$ cat src/rtl/traffic_light_multi.sv
// Multi-approach traffic light controller: round-robin green/yellow/all-red
// sequencing with pedestrian green extension and a flashing-yellow maintenance mode.
module traffic_light_multi #(
  parameter int NUM_DIR      = 4,
  parameter int TICK_DIV     = 1000,
  parameter int GREEN_TICKS  = 30,
  parameter int YELLOW_TICKS = 5,
  parameter int ALLRED_TICKS = 2,
  parameter int PED_EXTRA    = 10,
  parameter int CNT_W        = 16
) (
  input  logic                   clk,
  input  logic                   rst,
  input  logic                   en,
  input  logic                   flash_mode,
  input  logic [NUM_DIR-1:0]     ped_req,
  output logic [3*NUM_DIR-1:0]   lights,
  output logic [NUM_DIR-1:0]     walk,
  output logic [2:0]             active_dir,
  output logic                   in_flash
);

  typedef enum logic [1:0] {ALL_RED, GREEN, YELLOW, FLASH} state_e;

  localparam logic [3*NUM_DIR-1:0] LIGHTS_RED = {NUM_DIR{3'b100}};

  state_e                 state_q, state_d;
  logic [CNT_W-1:0]       pre_q, pre_d;
  logic [CNT_W-1:0]       ph_q, ph_d;
  logic [2:0]             dir_q, dir_d;
  logic [NUM_DIR-1:0]     pend_q, pend_d;
  logic                   pedsv_q, pedsv_d;
  logic                   fy_q, fy_d;
  logic [3*NUM_DIR-1:0]   lights_q, lights_d;
  logic [NUM_DIR-1:0]     walk_q, walk_d;
  logic                   flash_q, flash_d;

  logic                   tick;
  logic                   pend_cur;
  logic [CNT_W-1:0]       green_len;

  assign tick      = en && (pre_q == CNT_W'(TICK_DIV - 1));
  assign green_len = CNT_W'(GREEN_TICKS) + (pedsv_q ? CNT_W'(PED_EXTRA) : '0);

  // A call arriving on the green-entry edge itself must still be served.
  always_comb begin
    pend_cur = 1'b0;
    for (int unsigned i = 0; i < NUM_DIR; i++) begin
      if (dir_q == 3'(i)) pend_cur = pend_q[i] | ped_req[i];
    end
  end

  always_comb begin
    state_d = state_q;
    pre_d   = pre_q;
    ph_d    = ph_q;
    dir_d   = dir_q;
    pend_d  = pend_q | ped_req;
    pedsv_d = pedsv_q;
    fy_d    = fy_q;
    if (en) begin
      pre_d = tick ? '0 : pre_q + CNT_W'(1);
      unique case (state_q)
        ALL_RED: begin
          if (tick && ph_q == CNT_W'(ALLRED_TICKS - 1)) begin
            ph_d = '0;
            if (flash_mode) begin
              state_d = FLASH;
              fy_d    = 1'b1;
            end else begin
              state_d = GREEN;
              pedsv_d = pend_cur;
              for (int unsigned i = 0; i < NUM_DIR; i++) begin
                if (dir_q == 3'(i)) pend_d[i] = 1'b0;
              end
            end
          end else if (tick) begin
            ph_d = ph_q + CNT_W'(1);
          end
        end
        GREEN: begin
          // Truncation also restarts the prescaler so yellow keeps its full length.
          if (flash_mode) begin
            state_d = YELLOW;
            ph_d    = '0;
            pre_d   = '0;
          end else if (tick) begin
            if (ph_q == green_len - CNT_W'(1)) begin
              state_d = YELLOW;
              ph_d    = '0;
            end else begin
              ph_d = ph_q + CNT_W'(1);
            end
          end
        end
        YELLOW: begin
          if (tick) begin
            if (ph_q == CNT_W'(YELLOW_TICKS - 1)) begin
              state_d = ALL_RED;
              ph_d    = '0;
              dir_d   = (dir_q == 3'(NUM_DIR - 1)) ? '0 : dir_q + 3'd1;
            end else begin
              ph_d = ph_q + CNT_W'(1);
            end
          end
        end
        FLASH: begin
          if (tick) begin
            if (!flash_mode) begin
              state_d = ALL_RED;
              ph_d    = '0;
            end else begin
              fy_d = ~fy_q;
            end
          end
        end
        default: state_d = ALL_RED;
      endcase
    end
  end

  always_comb begin
    lights_d = LIGHTS_RED;
    walk_d   = '0;
    flash_d  = (state_d == FLASH);
    for (int unsigned i = 0; i < NUM_DIR; i++) begin
      if (state_d == FLASH) begin
        lights_d[3*i +: 3] = {1'b0, fy_d, 1'b0};
      end else if (dir_d == 3'(i) && state_d == GREEN) begin
        lights_d[3*i +: 3] = 3'b001;
        walk_d[i]          = pedsv_d;
      end else if (dir_d == 3'(i) && state_d == YELLOW) begin
        lights_d[3*i +: 3] = 3'b010;
      end
    end
  end

  always_ff @(posedge clk or negedge rst) begin
    if (!rst) begin
      state_q  <= ALL_RED;
      pre_q    <= '0;
      ph_q     <= '0;
      dir_q    <= '0;
      pend_q   <= '0;
      pedsv_q  <= 1'b0;
      fy_q     <= 1'b0;
      lights_q <= LIGHTS_RED;
      walk_q   <= '0;
      flash_q  <= 1'b0;
    end else begin
      state_q  <= state_d;
      pre_q    <= pre_d;
      ph_q     <= ph_d;
      dir_q    <= dir_d;
      pend_q   <= pend_d;
      pedsv_q  <= pedsv_d;
      fy_q     <= fy_d;
      lights_q <= lights_d;
      walk_q   <= walk_d;
      flash_q  <= flash_d;
    end
  end

  assign lights     = lights_q;
  assign walk       = walk_q;
  assign active_dir = dir_q;
  assign in_flash   = flash_q;

endmodule

$ cat config.mk
export PLATFORM = asap7
export DESIGN_NAME = traffic_light_multi
export DESIGN_NICKNAME = d
export VERILOG_FILES = /design/src/rtl/traffic_light_multi.sv
export SDC_FILE = /design/constraint.sdc
export NUM_CORES = 1
export LEC_CHECK = 0
export BUFFER_PORTS_ARGS = -buffer_cell BUFx4_ASAP7_75t_R
export CAP_MARGIN = 20
export CORE_ASPECT_RATIO = 1.25
export CORE_UTILIZATION = 23
export CORNER = BC
export DETAILED_ROUTE_END_ITERATION = 8
export PLACE_DENSITY_LB_ADDON = 0.1
export SLEW_MARGIN = 20
export SYNTH_ARGS = -nofsm -noshare
export SYNTH_HDL_FRONTEND = slang
export SYNTH_SLANG_ARGS = --single-unit
$ cat constraint.sdc
# times in ps, capacitances in fF
create_clock -name clk -period 300 [get_ports clk]
set_clock_uncertainty 20 [all_clocks]
set_input_delay 45 -clock clk [delete_from_list [all_inputs] [get_ports clk]]
set_output_delay 45 -clock clk [all_outputs]
set_load 2 [all_outputs]
Word-level counts from Yosys, hierarchy flattened

Index checks and enable logic that the tools add are counted.

Logic and storage cells: 128
Output and inout port bits: 20
Bits of input ports: 8
Flip-flop bits (word level): 60

Muxes and demuxes: 72
Bitwise gates (word level): 6
$add $sub $neg: 5
Reduce and logical (&&, ||, !) cells: 14
Equality and inequality tests: 21

Operators with widths:

| kind                                                                    | number |
|---|---|
| 16-bit two-way mux                                                      | 12 |
| 16-bit case mux with 4 select lines                                     | 1 |
| 3-bit two-way mux                                                       | 17 |
| 16-bit by 1-bit adder with 16-bit output, second input constant         | 2 |
| 1-bit two-way mux                                                       | 25 |
| 2-bit two-way mux                                                       | 10 |
| 4-bit two-way mux                                                       | 5 |
| 16-bit by 1-bit equality test with 1-bit output, second input constant  | 1 |
| 16-bit by 10-bit equality test with 1-bit output, second input constant | 1 |
| 16-bit equality test                                                    | 1 |
| 16-bit by 3-bit equality test with 1-bit output, second input constant  | 1 |
| 3-bit by 2-bit equality test with 1-bit output, second input constant   | 4 |
| 1-bit logical AND                                                       | 10 |
| 2-bit equality test, second input constant                              | 4 |
| 2-bit case mux with 4 select lines                                      | 1 |
| 6-bit by 1-bit subtractor with 7-bit output, second input constant      | 1 |
| 5-bit by 4-bit adder with 6-bit output, first input constant            | 1 |
| 3-bit by 1-bit equality test with 1-bit output, second input constant   | 2 |
| 3-bit logical NOT                                                       | 2 |
| 2-bit != test, second input constant                                    | 3 |
| 3-bit != test, second input constant                                    | 2 |
| 6-bit AND reduction                                                     | 1 |
| 2-bit by 1-bit equality test with 1-bit output, second input constant   | 2 |
| 1-bit bitwise OR                                                        | 4 |
| 5 further kinds                                                         | 5 |

Logic depth before layout (Yosys ltp)

Gate-level depths: netlist of run 1.

Depth after elaboration: 14
Depth in mapped cells: 11

Worst setup path before layout of run 1

No wires, ideal clock.

Path kind: register -> register
From: reg pre_q[3]
To: reg pre_q[15]
Arrival: 244.1 ps
Setup slack: 21.4 ps
Path buffers: 0
Period minus slack after synthesis: 278.6 ps
Stages on the path, launching flop included: 8
Cell sequence: DFFASRHQNx1 > OR3x1 > OR3x1 > OR5x1 > OR5x1 > OR2x2 > XOR2x2 > AND2x4

Word-level cells in the longest chain between the ends: 5
Elaborated cells on any way between the ends: 6
Classes of those cells: 1 x add/sub; 1 x eq/ne; 3 x mux; 1 x reduce/logical

RTL lines:

| item                                                                             | line | source |
|---|---|---|
| from (decl)                                                                      | 28   | `logic [CNT_W-1:0] pre_q, pre_d;` |
| from (signal assigned)                                                           | 152  | `pre_q <= pre_d;` |
| branches (longest 2 deep; another with 16-bit by 1-bit adder with 16-bit output) | --   |  |
| 16-bit two-way mux *                                                             | 62   | `pre_d = tick ? '0 : pre_q + CNT_W'(1);` |
| 16-bit two-way mux                                                               | 83   | `if (flash_mode) begin` |
| 16-bit two-way mux *                                                             | 63   | `unique case (state_q)` |

Every way passes the cells marked *.
A chain may end at the register's enable or synchronous reset.

Final worst setup path of run 1

From: reg pre_q[6]
To: reg lights_q[4] (netlist: lights[4])

Word-level cells in the longest chain between the ends: 11
Elaborated cells on any way between the ends: 26
Classes of those cells: 5 x eq/ne; 17 x mux; 4 x reduce/logical

RTL lines:

| item                                                   | line   | source |
|---|---|---|
| 16-bit by 10-bit equality test with 1-bit output *     | 42     | `assign tick = en && (pre_q == CNT_W'(TICK_DIV - 1));` |
| 1-bit logical AND *                                    | 42     |  |
| 2-bit two-way mux or 1-bit logical AND (tied branches) | 87, 65 |  |
| 2-bit two-way mux, on equally long branches            | 83, 65 |  |
| 2-bit case mux with 4 select lines *                   | 63     |  |
| 2-bit two-way mux *                                    | 61     | `if (en) begin` |
| via state_d[1]                                         | 27     | `state_e state_q, state_d;` |
| 2-bit equality test                                    | 132    | `end else if (dir_d == 3'(i) && state_d == YELLOW) begin` |
| 1-bit logical AND                                      | 132    |  |
| 3-bit two-way mux                                      | 132    |  |
| 3-bit two-way mux                                      | 129    | `end else if (dir_d == 3'(i) && state_d == GREEN) begin` |
| 3-bit two-way mux *                                    | 127    | `if (state_d == FLASH) begin` |
| via lights_d[4]                                        | 34     | `logic [3*NUM_DIR-1:0] lights_q, lights_d;` |
| to (signal assigned)                                   | 158    | `lights_q <= lights_d;` |
| to (decl)                                              | 34     |  |

Mark *: on every way through the listed nets, which the timed path passes. The rest lies on a longest branch.

==> results of run 1 <==
-- power breakdown --
part | internal, mW | switching, mW
sequential | 0.384 | 0.113
clock | 0.154 | 0.109
combinational | 0.262 | 0.240
total | 0.800 | 0.462
-- Yosys cell counts (2+ instances only) --
master | number | area [µm²]
XOR2x2 | 7 | 1.12
OA21x2 | 14 | 1.43
INVx1 | 43 | 1.88
OA211x2 | 3 | 0.350
BUFx6f | 6 | 0.875
AND5x1 | 3 | 0.350
OR2x2 | 7 | 0.612
AND4x1 | 14 | 1.43
AO21x1 | 10 | 0.875
AND2x2 | 17 | 1.49
DFFASRHQNx1 | 60 | 22.7
NOR3x1 | 2 | 0.321
BUFx3 | 2 | 0.175
NOR2x1 | 8 | 0.700
NAND3x1 | 3 | 0.481
AND5x2 | 2 | 0.583
OAI21x1 | 10 | 1.17
NAND2x1 | 21 | 1.84
AOI22x1 | 4 | 0.583
OR5x1 | 4 | 0.467
OR4x1 | 9 | 0.919
MAJx2 | 4 | 0.525
AOI21x1 | 3 | 0.350
OR3x1 | 19 | 1.66
XNOR2x2 | 3 | 0.481
AND4x2 | 4 | 0.467
AND3x1 | 33 | 2.89
INVx4 | 2 | 0.175
BUFx2 | 7 | 0.510
-- worst min path at each step --
stage / slack (ps) / depth (start not counted) / startpoint / to
3_3_place_gp: 18 / 1 / pend_q[2]$_DFF_PN0_ / pend_q[2]$_DFF_PN0_
3_5_place_dp: 19 / 1 / pend_q[0]$_DFF_PN0_ / pend_q[0]$_DFF_PN0_
4_1_cts: 4 / 2 / rst / pend_q[3]$_DFF_PN0_
5_1_grt: 2 / 2 / rst / pend_q[0]$_DFF_PN0_
6_report: 2 / 2 / rst / pend_q[3]$_DFF_PN0_
2_1_floorplan: -0.8 / 0 / rst / lights[11]$_DFF_PN1_
-- per-layer routing --
metal / wire, µm / vias up
M4: 45 / 26
M6: 0 / 0
M7: 0 / -
M5: 29 / 0
M2: 388 / 1916
M3: 552 / 87
M1: - / 1303
-- through the flow --
stage                util  hold WS [ps]  power [mW]
floorplan               -        -0.792       0.923
global route        0.285          2.00        1.31
finish              0.285          1.97        1.26
detailed placement  0.274          19.1        1.01
CTS                 0.285          4.13        1.27
global placement    0.274          18.1        1.01
-- layout make-up --
type,count,area [µm²]
Multi-Input combinational cell,213,22.6
Timing Repair Buffer,49,4.61
Tie cell,60,2.62
Clock buffer,15,1.88
Inverter,46,2.11
Sequential cell,60,22.7
Tap cell,120,3.50
Fill cell,1012,151
-- cells by family (layout without fill, tap and decap cells) --
group | Yosys count | in the layout | share of synthesized area
fa+ha+maj | 4 | 4 | 0.0107
other cells | 1 | 60 | 0.000890
flops | 60 | 60 | 0.463
buf+inv | 62 | 110 | 0.0772
compound gates | 51 | 51 | 0.120
simple gates | 148 | 148 | 0.296
xor+xnor | 10 | 10 | 0.0326
-- state kept, by name, summed over array words and instances (netlist names) --
register / flops
walk: 4
fy_q: 1
pre_q: 16
state_q: 2
ph_q: 16
in_flash: 1
active_dir: 3
pedsv_q: 1
pend_q: 4
lights: 12
==> out/qor.csv, run 1 <==
metric,value,unit
outcome,finished clean,
crit_family,simple AND/OR/NAND/NOR gates,
grt_use_total,0.0462,
synth_area,49.1,µm²
cts_max_level,3,
fp.dieW,15.1,µm
avgSynthCellArea,0.146,µm²
m2_usage,0.0918,
crit_arrival,297,ps
slowest_stage,DFFASRHQNx1,
remaining_drc_errors,0,
place_ws,18.6,ps
power.density,21000,mW/mm²
grt_overflow,0,
grt_pass1_wl,1.61,mm
cap_violations,0,
ant_nets,0,
wl_per_cell,1.80,µm
viasPerCell,5.92,
tightest_slew,98.8,ps
cp.depth,8,
layout.nets,447,
setup_viol,0,
r2r_setup_slack,16,ps
yosysSeqAreaShare,0.463,
crit_chain,NOR3x1 -> AND5x1 -> AND5x2 -> AND4x1 -> AOI211x1 -> AO22x2 -> INVx2 -> OA21x2,
ctsHoldBuffers,5,
dp_cells,543,
worstSetupEndpointType,flip-flop,
final_area,60.0,µm²
drt_iter0_markers,59,
gp_congestion,0.506,
row_count,60,
cts_tree,built,
syn2layout_area_growth,22.2,%
fp.coreArea,211,µm²
worst_r2r_path_depth,8,
slew_headroom,0.691,
initial_core_util,0.233,
gr-usage-m4,0.0160,
diodes,0,
grt_start_max_net_pins,48,
layout_common_cells,"60 x DFFASRHQNx1, 60 x TIEHIx1, 43 x INVx1",
yosys_register_bits,60,
clk_path_buf_depth,2,
synthCells,336,
numCtsBuffers,9,
postCtsSetupBuffers,0,
path_max_fanout,13,
io_buffers,27,
vdd_drop_max,0.00347,V
hp-class,in2async,
fin_cells,563,
ys_async_sr_fraction,1.00,
clk_latency,47,ps
grt_pass1_vias,3137,
clk_pin_slew_worst_paths,16,ps
synth_warnings,1,
crit_end,lights[4]$_DFF_PN0_,
final_layout_size_suffix_gt1_frac,0.298,
rsz0062_at_grt,no,
reg2reg_from,pre_q[6]$_DFFE_PN0P_,
die-area,276,µm²
setup_slack,16.3,ps
finalHoldViolations,0,
worst-path-buf-inv,1,
synthFlopType,DFFASRHQNx1,
die_h,18.3,µm
r2r-end,lights[4]$_DFF_PN0_,
dpl-instance-area,57.8,µm²
p_leak,30.2,nW
cp.required,313,ps
io_pins,28,
cts-resized-gates,0,
tns,0,ps
clock-sinks,60,
fin_crit_sh,0.946,
wirelength,1.02,mm
drv_slew,0,
startpoint_type,flip-flop,
cts_root_buf,BUFx4,
first_pass_iters,4,
dp_hpwl,764,µm
fmax,3530,MHz
busiest_layer,M3,
synth_cell_types,41,
criticalPathCategory,reg2reg,
vias,3332,
startpoint,pre_q[6]$_DFFE_PN0P_,
cpPeakStageDelay,60,ps
grt_use_m3,0.101,
final.min_clock_period,284,ps
No activity file was read; power rests on OpenSTA's default activity.
==> run 2, diff against run 1 <==
- ABC_AREA: unset -> 1
==> run 2 against run 1 <==
  * Critical path depth is 2 higher
  * Total power is 6.7% lower
  * First-iteration DRC count is 12% lower
  * Count of clock-buffer cells in the layout is 2 lower
  * Sequential cell count stayed put
==> out/qor.csv, run 2 <==
metric,value,unit
fp.dieW,15.7,µm
synth.largest_area_cell,DFFASRHQNx1,
finalHoldViolations,0,
synthTopCellsByArea,"DFFASRHQNx1 42%, NAND2x1 8.2%, NOR2x1 7.9%",
crit_end,lights[11]$_DFF_PN1_,
crit_arrival,291,ps
cts_root_buf,BUFx4,
io_pins,28,
power.density,17900,mW/mm²
clk_path_buf_depth,2,
criticalPathCategory,reg2reg,
drv_slew,0,
holdWs,4.39,ps
p_leak,33.0,nW
row_count,63,
synth_area,54.2,µm²
grt_pass1_wl,1.70,mm
slew_headroom,0.615,
outcome,finished clean,
ctsHoldBuffers,5,
fin_crit_sh,0.924,
startpoint_type,flip-flop,
yosys_register_bits,60,
cp.required,314,ps
final_layout_size_suffix_gt1_frac,0.239,
worstSetupEndpointType,flip-flop,
r2r-end,lights[11]$_DFF_PN1_,
synthCells,407,
final_common_cell,INVx1,
initial_core_util,0.233,
syn2layout_area_growth,21.5,%
startpoint,ph_q[11]$_DFFE_PN0P_,
dpl-instance-area,63.7,µm²
diodes,0,
tns,0,ps
synth_cell_types,34,
hp-class,in2reg,
ant_nets,0,
cts-resized-gates,0,
fmax,3610,MHz
wl_per_cell,1.62,µm
tightest_slew,123,ps
remaining_drc_errors,0,
synthTopCellsByCount,"77 x INVx1, 60 x DFFASRHQNx1, 51 x NAND2x1",
yosysTopAreaCellShare,0.419,
grt_use_total,0.0450,
clock-sinks,60,
clk_pin_slew_worst_paths,16,ps
avgSynthCellArea,0.133,µm²
layout_common_cells,"77 x INVx1, 60 x DFFASRHQNx1, 60 x TIEHIx1",
first_pass_iters,4,
drt_iter0_markers,52,
worst_r2r_path_depth,10,
r2r_setup_slack,23,ps
vdd_drop_max,0.00417,V
clk_latency,48,ps
dp_hpwl,807,µm
grt_start_max_net_pins,61,
postCtsSetupBuffers,0,
gp_congestion,0.555,
post-synth-top-count-cell,INVx1,
setup_viol,0,
cts_tree,built,
ys_async_sr_fraction,1.00,
layout.nets,522,
yosysSeqAreaShare,0.419,
wirelength,1.04,mm
vias,3525,
final_area,65.9,µm²
synthFlopType,DFFASRHQNx1,
reg2reg_from,ph_q[11]$_DFFE_PN0P_,
grt_pass1_vias,3376,
numCtsBuffers,9,
grt_overflow,0,
cts_max_level,3,
viasPerCell,5.47,
die_h,19.2,µm
fp.coreArea,232,µm²
synth_warnings,1,
rsz0062_at_grt,no,
cap_violations,0,
final.min_clock_period,277,ps
path_max_fanout,4,
die-area,302,µm²
io_buffers,27,
## run 2: changes by cell type in the layout (fill, tap and decap cells not counted), moves of 5 or more
cell / change
NOR3x1: +10
AOI21x1: +5
AND4x1: -8
OR3x1: -18
NAND2x1: +30
OR4x1: -8
BUFx3: -7
INVx1: +34
NOR2x1: +41
OA21x2: -11
NAND2x2: +12
## run 2: how the worst min path moves through the flow
stage	from	to	slack (ps)	depth (start not counted)
after floorplan	rst	lights[11]$_DFF_PN1_	-0.8	0
after global placement	pend_q[0]$_DFF_PN0_	pend_q[0]$_DFF_PN0_	22	1
after detailed placement	pend_q[0]$_DFF_PN0_	pend_q[0]$_DFF_PN0_	22	1
after CTS	flash_mode	fy_q$_DFF_PN0_	2	3
after global routing	flash_mode	fy_q$_DFF_PN0_	3	3
final	flash_mode	fy_q$_DFF_PN0_	4	3
## run 2: critical path: stages, from the launching register on
cell and delay (ps):
DFFASRHQNx1 59, NAND2x2 18, NOR2x2 12, NAND2x2 16, NOR3x1 18, NAND2x2 19
NOR2x1 11, XOR2x2 26, AND2x2 20, INVx1 16, MAJx2 22
## run 2: cells by family (layout without fill, tap and decap cells)
group / Yosys count / after routing / synth area share
other: 1 / 60 / 0.000806
and+or+nand+nor: 204 / 204 / 0.379
AOI/OAI and AO/OA: 50 / 50 / 0.110
xor gates and xnor gates: 3 / 3 / 0.00887
adders and majority gates: 4 / 4 / 0.00968
DFF: 60 / 60 / 0.419
buffers and inverters: 85 / 138 / 0.0726
## run 2: routing by layer
layer | wire [µm] | vias to the layer above | part of all wire | track usage
M7 | 0 | - | 0 | 0
M3 | 563 | 74 | 0.54 | 0.0965
M4 | 41 | 23 | 0.039 | 0.0139
M6 | 0 | 0 | 0 | 0
M2 | 412 | 1994 | 0.40 | 0.0923
M5 | 26 | 0 | 0.025 | 0.0158
M1 | - | 1434 | - | -
## run 2: area by class of cell
cell class                 instances  area, µm²
multi-input combinational        261       27.5
clock buffer                      13       1.57
tie                               60       2.62
clock inverter                     3      0.219
inverter                          80       3.54
fill                            1107        167
timing repair buffer              42       3.99
tap                              126       3.67
sequential                        60       22.7
## run 2: per-stage QoR
stage | setup slack, ps | total power, mW | util | cells
final | 22.8 | 1.18 | 0.284 | 645
after global routing | 12.1 | 1.23 | 0.284 | 645
after CTS | 21.1 | 1.19 | 0.284 | 645
after detailed placement | 23.6 | 0.939 | 0.274 | 624
after global placement | 24.8 | 0.940 | 0.274 | 624
after floorplan | 42.1 | 0.853 | - | 466
## run 2: power breakdown
group,internal [mW],switching [mW],leakage (nW)
sequential,0.349,0.104,6.71
clock,0.133,0.117,1.41
combinational,0.207,0.268,24.9
==> run 3, diff against run 2 <==
==> constraint.sdc (replaced) <==
# times in ps, capacitances in fF
create_clock -name clk -period 300 [get_ports clk]
set_clock_uncertainty 20 [all_clocks]
set_input_delay 0 -clock clk [delete_from_list [all_inputs] [get_ports clk]]
set_output_delay 0 -clock clk [all_outputs]
set_load 2 [all_outputs]
==> run 3 against run 2 <==
  * Cell area increased by 3.3%
  * Highest routed layer unchanged
  * Global-route usage increased by 0.13 points
  * Largest power group unchanged
  * Sequential power decreased by 3%
  * The flow now finishes with violations (hold timing)
  * Clock power increased by 11%
  * First-iteration DRC count decreased by 17%
==> out/qor.csv, run 3 (synthesis results as in run 2) <==
metric,value,unit
seqPwrFrac,0.360,
grt_pass1_vias,3592,
grt_start_max_net_pins,61,
criticalPathCategory,reg2reg,
io_pins,28,
initial_core_util,0.233,
slowest_stage,DFFASRHQNx1,
multi_input_area,27.5,µm²
hp-class,in2async,
pwr-share-comb,0.414,
tns,0,ps
fp.dieW,15.7,µm
cp_common_cell,NAND2x2,
die_h,19.2,µm
cts_tree,built,
switching_share,0.401,
startpoint_type,flip-flop,
r2r_setup_slack,25,ps
vias,3568,
setup_viol,0,
fp.coreArea,232,µm²
path_max_fanout,8,
cpPeakStageDelay,57,ps
gp_congestion,0.547,
outcome,"finished, violations left",
final_common_cell,INVx1,
final.min_clock_period,275,ps
failed_checks,hold timing,
holdWs,-0.344,ps
syn2layout_area_growth,25.5,%
clock-sinks,60,
slew_headroom,0.334,
clk_pin_slew_worst_paths,16,ps
vdd_drop_max,0.00349,V
diodes,0,
numCtsBuffers,9,
ant_nets,0,
cts_max_level,3,
ff_latch_area,22.7,µm²
row_count,63,
grt_overflow,0,
wirelength,1.07,mm
p_switching,0.490,mW
postCtsSetupBuffers,0,
clockPowerShare,0.227,
finalHoldViolations,1,
drt_iter0_markers,43,
drv_slew,0,
cp.required,312,ps
crit_arrival,287,ps
cts_root_buf,BUFx4,
rsz0062_at_grt,no,
tightest_slew,213,ps
first_pass_iters,3,
power.density,18000,mW/mm²
crit_chain,NAND2x2 -> NOR2x1 -> NAND2x2 -> NOR3x1 -> NAND2x2 -> NAND2x2 -> NAND3x1 -> OAI21x1 -> NOR2x1 -> NAND2x1 -> NAND2x1,
final_layout_size_suffix_gt1_frac,0.277,
layout_common_cells,"77 x INVx1, 60 x DFFASRHQNx1, 60 x TIEHIx1",
layout.nets,549,
clk_latency,47,ps
dp_hpwl,803,µm
grt_use_total,0.0463,
fillers,1123,
io_buffers,27,
cts-resized-gates,0,
remaining_drc_errors,0,
report.power.total,1.22,mW
fmax,3640,MHz
wl_per_cell,1.59,µm
intPower,0.733,mW
clk_path_buf_depth,2,
fin_crit_sh,0.916,
worstSetupEndpointType,flip-flop,
finish.utilization,0.293,
die-area,302,µm²
cap_violations,0,
viasPerCell,5.31,
p_leak,34.9,nW
grt_pass1_wl,1.75,mm
-- run 3: final cells by class --
cell class / instances / share of cell area
repair buffers: 69 / 0.0878
tie cells: 60 / 0.0385
clock buffers: 14 / 0.0274
clock inverters: 2 / 0.00214
inverters: 80 / 0.0520
well taps: 126 / 0.0540
flip-flops and latches: 60 / 0.334
multi-input cells: 261 / 0.404
-- run 3: per-stage QoR --
step / worst slack (ps) / hold WS [ps] / cells / cell area (µm²)
final: 25.2 / -0.344 / 672 / 68.1
after global routing: 15.7 / 2.42 / 672 / 68.1
after CTS: 24.8 / 4.99 / 672 / 68.1
after detailed placement: 27.3 / 2.69 / 625 / 63.8
after global placement: 30.9 / 2.47 / 625 / 63.8
after floorplan: 42.1 / -45.8 / 466 / 56.8
-- run 3: final timing paths --
kind,from,to,depth (start not counted)
worst max-delay path,ph_q[14]$_DFFE_PN0P_,lights[7]$_DFF_PN0_,11
worst min-delay path,rst,pre_q[10]$_DFFE_PN0P_,3
worst max register to register,ph_q[14]$_DFFE_PN0P_,lights[7]$_DFF_PN0_,11
worst min register to register,pre_q[6]$_DFFE_PN0P_,pre_q[6]$_DFFE_PN0P_,1
max in group asynchronous,rst,lights[5]$_DFF_PN1_,3
min in group clk,en,pre_q[12]$_DFFE_PN0P_,6
-- run 3: critical path, delay by kind of cell, from the launching register on --
kind | cells | cell delay [ps]
flip-flops | 1 | 57
AND/OR/NAND/NOR | 10 | 150
AO/OA/AOI/OAI | 1 | 29
-- run 3: power by group through the flow --
stage | clock, mW | combinational [mW] | sequential (mW)
after floorplan | 0 | 0.402 | 0.450
after global placement | 0 | 0.501 | 0.447
after detailed placement | 0 | 0.500 | 0.447
after CTS | 0.284 | 0.511 | 0.441
after global routing | 0.295 | 0.533 | 0.446
final | 0.277 | 0.506 | 0.439
-- run 3: timing repair --
item | 4_1_cts | 5_1_grt
hold buffers | 31 | 0
endpoints found under the setup margin | 0 | 0
endpoints found under the hold margin | 89 | 0
-- run 3: per-layer routing --
metal,part of all wire,up-vias,GRT usage,routed length [µm]
M1,-,1488,-,-
M2,0.39,1980,0.0945,420
M3,0.55,77,0.103,588
M4,0.035,23,0.0121,38
M5,0.021,0,0.0138,23
M6,0,0,0,0
M7,0,-,0,0
